===== config.mk =====
export PLATFORM = asap7
export DESIGN_NAME = fifo_rd_ctrl_flat
export DESIGN_NICKNAME = d
export VERILOG_FILES = /design/src/rtl/fifo_rd_ctrl_if.sv /design/src/rtl/fifo_rd_ctrl.sv /design/src/flat_wrapper.sv
export SDC_FILE = /design/constraint.sdc
export NUM_CORES = 1
export LEC_CHECK = 0
export BUFFER_PORTS_ARGS = -buffer_cell BUFx3_ASAP7_75t_R
export CAP_MARGIN = 20
export CORE_ASPECT_RATIO = 0.75
export CORE_MARGIN = 1.5
export CORE_UTILIZATION = 50
export CORNER = TC
export CTS_BUF_LIST = BUFx8_ASAP7_75t_R
export DETAILED_ROUTE_END_ITERATION = 6
export PLACE_DENSITY = 0.89
export RECOVER_POWER = 25
export SETUP_SLACK_MARGIN = 5.0
export SLEW_MARGIN = 25
export SYNTH_ARGS = -nofsm -noshare
export SYNTH_HDL_FRONTEND = slang
export SYNTH_SLANG_ARGS = --single-unit

===== constraint.sdc =====
# times in ps, capacitances in fF
create_clock -name R_CLK -period 460 [get_ports R_CLK]
set_input_delay 92 -clock R_CLK [delete_from_list [all_inputs] [get_ports R_CLK]]
set_output_delay 92 -clock R_CLK [all_outputs]
set_load 1 [all_outputs]

===== src/rtl/fifo_rd_ctrl_if.sv =====
// Read-side bus of the async FIFO: memory read port, pointer exchange
// with the write domain, and the consumer valid/ready handshake.
interface fifo_rd_ctrl_if #(
  parameter int DATA_WIDTH    = 8,
  parameter int ADDRESS_WIDTH = 3
);
  logic [ADDRESS_WIDTH:0]   W_PTR_GRAY;
  logic [ADDRESS_WIDTH-1:0] R_ADDR;
  logic [DATA_WIDTH-1:0]    MEM_RD_DATA;
  logic [ADDRESS_WIDTH:0]   R_PTR_GRAY;
  logic                     EMPTY;
  logic [DATA_WIDTH-1:0]    RD_DATA;
  logic                     RD_VALID;
  logic                     RD_READY;

  // Controller side
  modport master (
    input  W_PTR_GRAY, MEM_RD_DATA, RD_READY,
    output R_ADDR, R_PTR_GRAY, EMPTY, RD_DATA, RD_VALID
  );

  // Memory / write domain / consumer side
  modport slave (
    output W_PTR_GRAY, MEM_RD_DATA, RD_READY,
    input  R_ADDR, R_PTR_GRAY, EMPTY, RD_DATA, RD_VALID
  );
endinterface


===== src/rtl/fifo_rd_ctrl.sv =====
// Async FIFO read controller: synchronises the write Gray pointer, derives
// EMPTY, drives the memory read address and delivers data through a
// one-entry registered prefetch stage with a valid/ready handshake.
module fifo_rd_ctrl #(
  parameter int DATA_WIDTH    = 8,
  parameter int ADDRESS_WIDTH = 3
) (
  input  logic              R_CLK,
  input  logic              R_RST,
  fifo_rd_ctrl_if.master    bus
);

  localparam int PW = ADDRESS_WIDTH + 1;

  // Binary to reflected Gray code
  function automatic logic [PW-1:0] bin2gray(input logic [PW-1:0] b);
    return b ^ (b >> 1);
  endfunction

  logic [PW-1:0]         rbin_q, rbin_d;
  logic [PW-1:0]         rgray_q, rgray_d;
  logic [PW-1:0]         wq1_q, wq2_q;
  logic [DATA_WIDTH-1:0] rd_data_q, rd_data_d;
  logic                  rd_valid_q, rd_valid_d;
  logic [PW-1:0]         rbin_inc_s;
  logic                  empty_s;
  logic                  fetch_s;

  // Storage is empty when our pointer has caught up with the synchronised
  // write pointer; the word in the output stage is not counted.
  assign empty_s    = (rgray_q == wq2_q);
  // Fetch whenever storage has a word and the output stage is free or
  // being drained this cycle.
  assign fetch_s    = ~empty_s & (~rd_valid_q | bus.RD_READY);
  assign rbin_inc_s = rbin_q + {{ADDRESS_WIDTH{1'b0}}, 1'b1};

  assign bus.R_ADDR     = rbin_q[ADDRESS_WIDTH-1:0];
  assign bus.R_PTR_GRAY = rgray_q;
  assign bus.EMPTY      = empty_s;
  assign bus.RD_DATA    = rd_data_q;
  assign bus.RD_VALID   = rd_valid_q;

  // Two-flop synchroniser for the write-domain Gray pointer, no logic between stages
  always_ff @(posedge R_CLK) begin
    if (!R_RST) begin
      wq1_q <= '0;
      wq2_q <= '0;
    end else begin
      wq1_q <= bus.W_PTR_GRAY;
      wq2_q <= wq1_q;
    end
  end

  // Next-state for pointers and the output stage
  always_comb begin
    rbin_d     = rbin_q;
    rgray_d    = rgray_q;
    rd_data_d  = rd_data_q;
    rd_valid_d = rd_valid_q;
    if (fetch_s) begin
      // New word replaces the old one even when it is accepted this cycle
      rd_data_d  = bus.MEM_RD_DATA;
      rd_valid_d = 1'b1;
      rbin_d     = rbin_inc_s;
      rgray_d    = bin2gray(rbin_inc_s);
    end else if (rd_valid_q && bus.RD_READY) begin
      rd_valid_d = 1'b0;
    end else begin
      // Stalled or idle: data stays stable until accepted
      rd_valid_d = rd_valid_q;
    end
  end

  // Pointer and output-stage registers; reset discards any held word
  always_ff @(posedge R_CLK) begin
    if (!R_RST) begin
      rbin_q     <= '0;
      rgray_q    <= '0;
      rd_data_q  <= '0;
      rd_valid_q <= 1'b0;
    end else begin
      rbin_q     <= rbin_d;
      rgray_q    <= rgray_d;
      rd_data_q  <= rd_data_d;
      rd_valid_q <= rd_valid_d;
    end
  end

endmodule


===== src/flat_wrapper.sv =====
// flat-port wrapper written by rule: the top's interface ports become plain ports
module fifo_rd_ctrl_flat 
#(
  parameter int DATA_WIDTH    = 8,
  parameter int ADDRESS_WIDTH = 3
)
  (R_CLK, R_RST, bus_W_PTR_GRAY, bus_MEM_RD_DATA, bus_RD_READY, bus_R_ADDR, bus_R_PTR_GRAY, bus_EMPTY, bus_RD_DATA, bus_RD_VALID);
  fifo_rd_ctrl_if #(.DATA_WIDTH(DATA_WIDTH), .ADDRESS_WIDTH(ADDRESS_WIDTH)) bus_i ();
  input  logic R_CLK;
  input  logic R_RST;
  input wire logic [$bits(bus_i.W_PTR_GRAY)-1:0] bus_W_PTR_GRAY;
  input wire logic [$bits(bus_i.MEM_RD_DATA)-1:0] bus_MEM_RD_DATA;
  input wire logic [$bits(bus_i.RD_READY)-1:0] bus_RD_READY;
  output wire logic [$bits(bus_i.R_ADDR)-1:0] bus_R_ADDR;
  output wire logic [$bits(bus_i.R_PTR_GRAY)-1:0] bus_R_PTR_GRAY;
  output wire logic [$bits(bus_i.EMPTY)-1:0] bus_EMPTY;
  output wire logic [$bits(bus_i.RD_DATA)-1:0] bus_RD_DATA;
  output wire logic [$bits(bus_i.RD_VALID)-1:0] bus_RD_VALID;
  assign bus_i.W_PTR_GRAY = bus_W_PTR_GRAY;
  assign bus_i.MEM_RD_DATA = bus_MEM_RD_DATA;
  assign bus_i.RD_READY = bus_RD_READY;
  assign bus_R_ADDR = bus_i.R_ADDR;
  assign bus_R_PTR_GRAY = bus_i.R_PTR_GRAY;
  assign bus_EMPTY = bus_i.EMPTY;
  assign bus_RD_DATA = bus_i.RD_DATA;
  assign bus_RD_VALID = bus_i.RD_VALID;
  fifo_rd_ctrl #(.DATA_WIDTH(DATA_WIDTH), .ADDRESS_WIDTH(ADDRESS_WIDTH)) u_core (.R_CLK(R_CLK), .R_RST(R_RST), .bus(bus_i));
endmodule

[Word level (Yosys, flattened, before mapping)]
Index checks and enable logic that the tools add are counted.
Cells by class
  bitwise operators: 5
  reductions and logical operators: 2
  eq/ne operators: 1
  add/subtract/negate cells: 1
  mux-type cells: 2
Operators with widths (count)
  adder 4 x 1 -> 4 bit (second input constant): 1
  == test 4 bit: 1
  XOR 4 x 3 -> 4 bit: 1
  2-to-1 mux 1 bit: 2
  NOT 1 bit: 2
  nonzero test 2 bit: 1
  bitwise AND 1 bit: 1
  logical AND 1 bit: 1
  OR 1 bit: 1
Word-level totals
  bits in registers: 25
  logic and storage cells: 17
  output and inout port bits: 17
  bits of input ports: 15

[Logic depth before layout (Yosys ltp)]
Gate-level depths: netlist of the first run.
  depth after elaboration: 4
  mapped depth: 6
  mapped depth without buffers: 4

[Least setup slack after synthesis of the first run]
No wires, ideal clock.
  path type: flip-flop to output port
  start: register u_core.rgray_q[3], in the netlist u_core.bus.R_PTR_GRAY[3]
  end: output port bus_EMPTY
  arrival: 163.3 ps
  path buffers: 1
  setup slack: 204.7 ps
  required time: 368.0 ps
  stages on the path, launching flop included: 4
  cells stage by stage: DFFHQNx1 > XNOR2x1 > AND4x1 > BUFx3
On the way
  longest elaborated chain between the ends: 1
Ends and longest elaborated chain
  start: declaration: line fifo_rd_ctrl.sv:21  | logic [PW-1:0] rgray_q, rgray_d;
  start signal: assignment: line fifo_rd_ctrl.sv:83  | rgray_q <= rgray_d;
  == test 4 bit: line fifo_rd_ctrl.sv:31  | assign empty_s = (rgray_q == wq2_q);
  end: declaration: line flat_wrapper.sv:16  | output wire logic [$bits(bus_i.EMPTY)-1:0] bus_EMPTY;
Every way passes these cells.

[Final worst setup path of the first run]
Ends and elaborated chain as after synthesis.

==> flow_summary.ini, run 1 <==
[route]
detail_route.iter0.violations = 14
routedWlPerCell_um = 1.58
vias = 1013
ant_nets = 0
drc = 0
dr.pass1.iters = 2
wl_um = 262
via_per_inst = 6.10

[die]
initial_core_util_pct = 54.0
die_w_um = 9.19
core-area_um2 = 26.6
ios = 32
row_count = 16
die_area_um2 = 70.2
die-height_um = 7.64

[worst_setup_path]
crit_path_end_kind = output port
crit_path_start_kind = flip-flop
cp_max_fo = 5
worstPathArrival_ps = 222
crit_chain = XNOR2x1 -> AND4x1 -> BUFx3
worst_path_largest_cell_delay_ps = 75
worstPathRequired_ps = 368
cp_slowest_cell = DFFHQNx1
path_delay_family = flip-flops
path_buf_inv = 1
critPathKind = reg2out

[cts]
clkSlewWorstSetupHoldPaths_ps = 17
numCtsBuffers = 3
clk_path_buf_depth = 2
cts_resized = 0
clkSinkCount = 24
cts_max_level = 1
cts_setup_buffers = 0
holdBufCountCts = 0
cts-root-buf = BUFx8
clock_latency_ps = 46
cts_tree = done

[global_route]
overflow = 0
first_global_vias = 965
track_usage_pct = 4.79
grt_start_max_net_pins = 22
grt_pass1_wl_um = 429

[outcome]
status = completed

[sta]
tightest_slew_ps = 107
finalWorstSetupSlack_ps = 146
setup_tns_ps = 0
period_needed_ps = 314
slew_viol_final = 0
fin_skew_ps = 2.52
setup_violations = 0
fin_crit_sh_pct = 68.2
fmax_mhz = 3190
grt_setup_unrepaired = false
max-slew-margin-rel_pct = 66.6
finalHoldViolations = 0

[pwr]
ir_drop_mv = 2.86
power_mw = 0.256
p_per_area_nw_per_um2 = 14200
power.leakage_nw = 16.1

[logic_synthesis]
yosysSeqAreaShare_pct = 48.7
syn_area_per_cell_um2 = 0.137
netlist_area_um2 = 14.4
synth_cell_types = 19
synth_ff_type = DFFHQNx1
yosysWarnings = 1
netlist_instances = 105
synthArstFlopShare_pct = 0
syn-num-nets = 120
ys_seq_elements = 24

[layout]
diodes = 0
drive_gt1_share_pct = 47.0
seq_area_um2 = 7.00
fin_util_pct = 68.0
fin_nets = 150
final_cells = 166
synthToLayoutAreaGrowth_pct = 25.9
multi_input_area_um2 = 5.95
fillers = 136

[place]
dp_hpwl_um = 213
globalplace.congestion = 0.478
numPortBuffers = 31
place_inst = 162
dp_slack_ps = 187

[run]
maxCapViolCount = 0

[min_path]
hold_path_class = reg2reg
path summary, 6_finish.rpt:
kind | startpoint | endpoint | slack [ps] | cells after the start
max reg2reg | u_core.bus.R_PTR_GRAY[3] | u_core.bus.R_PTR_GRAY[2] | 180 | 5
min reg2reg | u_core.wq1_q[0] | u_core.wq2_q[0] | 46 | 1
min | u_core.wq1_q[0] | u_core.wq2_q[0] | 46 | 1
max | u_core.bus.R_PTR_GRAY[3] | bus_EMPTY | 146 | 3
layer usage:
layer	part of all wire, %	vias up	routed length [um]	global-route usage [%]
M1	-	400	-	-
M2	35	514	92	9.11
M3	46	71	121	9.21
M4	11	28	28	2.44
M5	7.6	0	20	2.89
M6	0	0	0	0
M7	0	-	0	0
final cells by class:
| type | count | area share [%] |
|---|---|---|
| Sequential cell | 24 | 38.7 |
| Multi-Input combinational cell | 57 | 32.9 |
| Timing Repair Buffer | 32 | 15.2 |
| Tap cell | 32 | 5.16 |
| Inverter | 17 | 4.11 |
| Clock buffer | 4 | 3.87 |
report_power, final:
group | internal [mW] | switching, mW | total (mW)
Clock | 0.0295 | 0.0184 | 0.0479
Sequential | 0.0897 | 0.0104 | 0.100
Combinational | 0.0595 | 0.0489 | 0.108
layout by cell type (no fill, tap or decap), drive strengths merged:
| cell | count |
|---|---|
| AND2 | 4 |
| AND3 | 4 |
| AND4 | 1 |
| AO21 | 1 |
| BUF | 36 |
| DFFHQN | 24 |
| INV | 17 |
| NOR2 | 7 |
| OA21 | 4 |
| OA211 | 12 |
| OAI21 | 3 |
| OR2 | 2 |
| OR3 | 13 |
| OR4 | 1 |
| XNOR2 | 5 |
kinds of logic after synthesis:
logic type / after synthesis / synth area share, %
AO/OA/AOI/OAI: 20 / 15.6
buffers and inverters: 24 / 9.85
flip-flops: 24 / 48.7
XOR/XNOR: 5 / 5.69
AND/OR/NAND/NOR: 32 / 20.1
cells in the mapped netlist (all sizes together), types with 2 or more instances:
cell type,instances,area share [%]
OA211,12,9.7
OR3,13,7.9
BUF,7,4.7
OA21,4,2.8
INV,17,5.2
OR2,2,1.2
AND3,4,2.4
DFFHQN,24,49
NOR2,7,4.7
OAI21,3,2.4
AND2,4,2.4
XNOR2,5,5.7
registers in the layout, indices dropped and copies added (netlist names):
register,cells
u_core.bus.RD_VALID,1
u_core.wq1_q,4
u_core.rbin_q,3
u_core.wq2_q,4
u_core.bus.RD_DATA,8
u_core.bus.R_PTR_GRAY,4
worst register-to-register path, stage by stage, from the launching register on:
cell,delay (ps)
DFFHQNx1,75
XNOR2x1,30
AND4x1,45
BUFx3,43
NOR2x2,37
OA211x2,45
per-stage QoR:
| step | cell area [um^2] | hold WS [ps] |
|---|---|---|
| floorplan | 14.4 | 45.1 |
| global placement | 17.4 | 45.9 |
| detailed placement | 17.4 | 46.2 |
| CTS | 18.1 | 46.2 |
| global route | 18.1 | 48.6 |
| finish | 18.1 | 46.0 |
Power figures use the tool's default switching activity.
==> inputs of run 2 (changes only) <==
==> constraint.sdc (replaced) <==
# times in ps, capacitances in fF
create_clock -name R_CLK -period 290 [get_ports R_CLK]
set_input_delay 58 -clock R_CLK [delete_from_list [all_inputs] [get_ports R_CLK]]
set_output_delay 58 -clock R_CLK [all_outputs]
set_load 1 [all_outputs]
==> flow_summary.ini, run 2 (synthesis gave the netlist of run 1 again) <==
[outcome]
status = completed

[cts]
holdBufCountCts = 0
clk_path_buf_depth = 2
cts_max_level = 1
numCtsBuffers = 3
clock_latency_ps = 46
clkSlewWorstSetupHoldPaths_ps = 17
cts_tree = done
clkSinkCount = 24
cts-root-buf = BUFx8

[worst_setup_path]
reg2reg_depth = 5
crit_path_end_kind = output port
r2r_slack_ps = 55
worst_path_largest_cell_delay_ps = 56
reg2reg_from = u_core.bus.R_PTR_GRAY[0]
worstPathRequired_ps = 232
crit_chain = XNOR2x2 -> AND4x1 -> BUFx6f -> BUFx3
r2r_end = u_core.bus.R_PTR_GRAY[1]
cp_slowest_cell = DFFHQNx1
worstPathArrival_ps = 221
crit_path_start_kind = flip-flop
cp_max_fo = 10
critPathKind = reg2out

[place]
numPortBuffers = 31
place_inst = 163
globalplace.congestion = 0.481
dp_hpwl_um = 212

[layout]
final_cells = 168
drive_gt1_share_pct = 47.8
diodes = 0
largest_reg_flops = 8
fin_util_pct = 68.4
final_cell_mix = 29 x BUFx3, 24 x DFFHQNx1, 17 x INVx1, 13 x OR3x1, 12 x OA211x2
fin_nets = 152
layout_commonest_cell = BUFx3
synthToLayoutAreaGrowth_pct = 26.7

[die]
core-area_um2 = 26.6
row_count = 16
die_area_um2 = 70.2
ios = 32
die_w_um = 9.19
initial_core_util_pct = 54.0
die-height_um = 7.64

[sta]
grt_setup_unrepaired = false
fin_crit_sh_pct = 96.3
setup_tns_ps = 0
finalHoldViolations = 0
period_needed_ps = 279
fin_skew_ps = 2.12
max-slew-margin-rel_pct = 66.3
setup_violations = 0
fmax_mhz = 3580
slew_viol_final = 0
tightest_slew_ps = 108

[route]
dr.pass1.iters = 2
wl_um = 272
ant_nets = 0
routedWlPerCell_um = 1.62
via_per_inst = 5.95
detail_route.iter0.violations = 48
drc = 0
vias = 999

[min_path]
whs_endpoint = u_core.wq1_q[2]
min-delay-start = bus_W_PTR_GRAY[2]
hold_path_depth = 2
hold_path_class = in2reg

[pwr]
clockPowerShare_pct = 16.7
combinationalPowerShare_pct = 44.2
internal-power_mw = 0.278
power.leakage_nw = 16.3
sequentialPowerShare_pct = 39.1
ir_drop_mv = 4.44
swShare_pct = 31.2
power_switching_mw = 0.126
p_per_area_nw_per_um2 = 22200

[global_route]
first_global_vias = 980
overflow = 0
track_usage_pct = 4.85
grt_pass1_wl_um = 431
grt_start_max_net_pins = 22

[run]
maxCapViolCount = 0
[run 2: worst max path at each step]
stage	from	endpoint	slack, ps	cells after the start
4_1_cts	u_core.bus.R_PTR_GRAY[0]	bus_EMPTY	9	4
2_1_floorplan	u_core.bus.R_PTR_GRAY[3]	u_core.bus.RD_DATA[0]	57	6
6_report	u_core.bus.R_PTR_GRAY[0]	bus_EMPTY	11	4
3_5_place_dp	u_core.bus.R_PTR_GRAY[0]	u_core.bus.R_PTR_GRAY[0]	49	5
3_3_place_gp	u_core.bus.R_PTR_GRAY[0]	u_core.bus.RD_DATA[3]	53	5
5_1_grt	u_core.bus.R_PTR_GRAY[0]	bus_EMPTY	7	4
[run 2: critical path, delay by kind of cell, from the launching register on]
kind | cells | cell delay [ps]
flip-flops | 1 | 56
buffers and inverters | 2 | 45
AND/OR/NAND/NOR | 1 | 39
XOR/XNOR | 1 | 33
[run 2: area by class of cell]
type / instances / area (um^2)
clock buffer: 3 / 0.525
clock inverter: 1 / 0.0729
fill: 142 / 8.40
inverter: 17 / 0.744
multi-input combinational: 57 / 5.95
sequential: 24 / 7.00
tap: 32 / 0.933
timing repair buffer: 34 / 2.97
[run 2: what timing repair did]
| action | in CTS | in global routing |
|---|---|---|
| hold endpoints to repair | 0 | 0 |
| setup buffers | 0 | 0 |
| gates resized for setup | 3 | 0 |
| pin swaps | 0 | 0 |
| gates cloned | 0 | 1 |
| setup endpoints to repair | 1 | 1 |
[run 2: routing by layer]
metal	vias up	wire, um	GRT usage (%)
M7	-	0	0
M6	0	0	0
M5	0	22	3.31
M1	404	-	-
M3	65	132	9.61
M4	28	26	2.27
M2	502	91	8.73
[run 2: per-stage QoR]
| step | worst slack [ps] | total power [mW] | area, um^2 | hold WS [ps] |
|---|---|---|---|---|
| 2_1_floorplan | 57.4 | 0.295 | 14.4 | 45.1 |
| 3_3_place_gp | 53.0 | 0.332 | 17.5 | 45.8 |
| 3_5_place_dp | 48.9 | 0.336 | 17.5 | 45.9 |
| 4_1_cts | 9.48 | 0.405 | 18.2 | 28.7 |
| 5_1_grt | 6.65 | 0.420 | 18.2 | 27.8 |
| 6_report | 10.8 | 0.405 | 18.2 | 28.8 |
[run 2: power groups by stage]
stage	logic [mW]	registers, mW	clock network [mW]
CTS	0.177	0.159	0.0686
global placement	0.171	0.162	0
finish	0.179	0.158	0.0676
floorplan	0.138	0.158	0
global route	0.188	0.160	0.0721
detailed placement	0.173	0.162	0
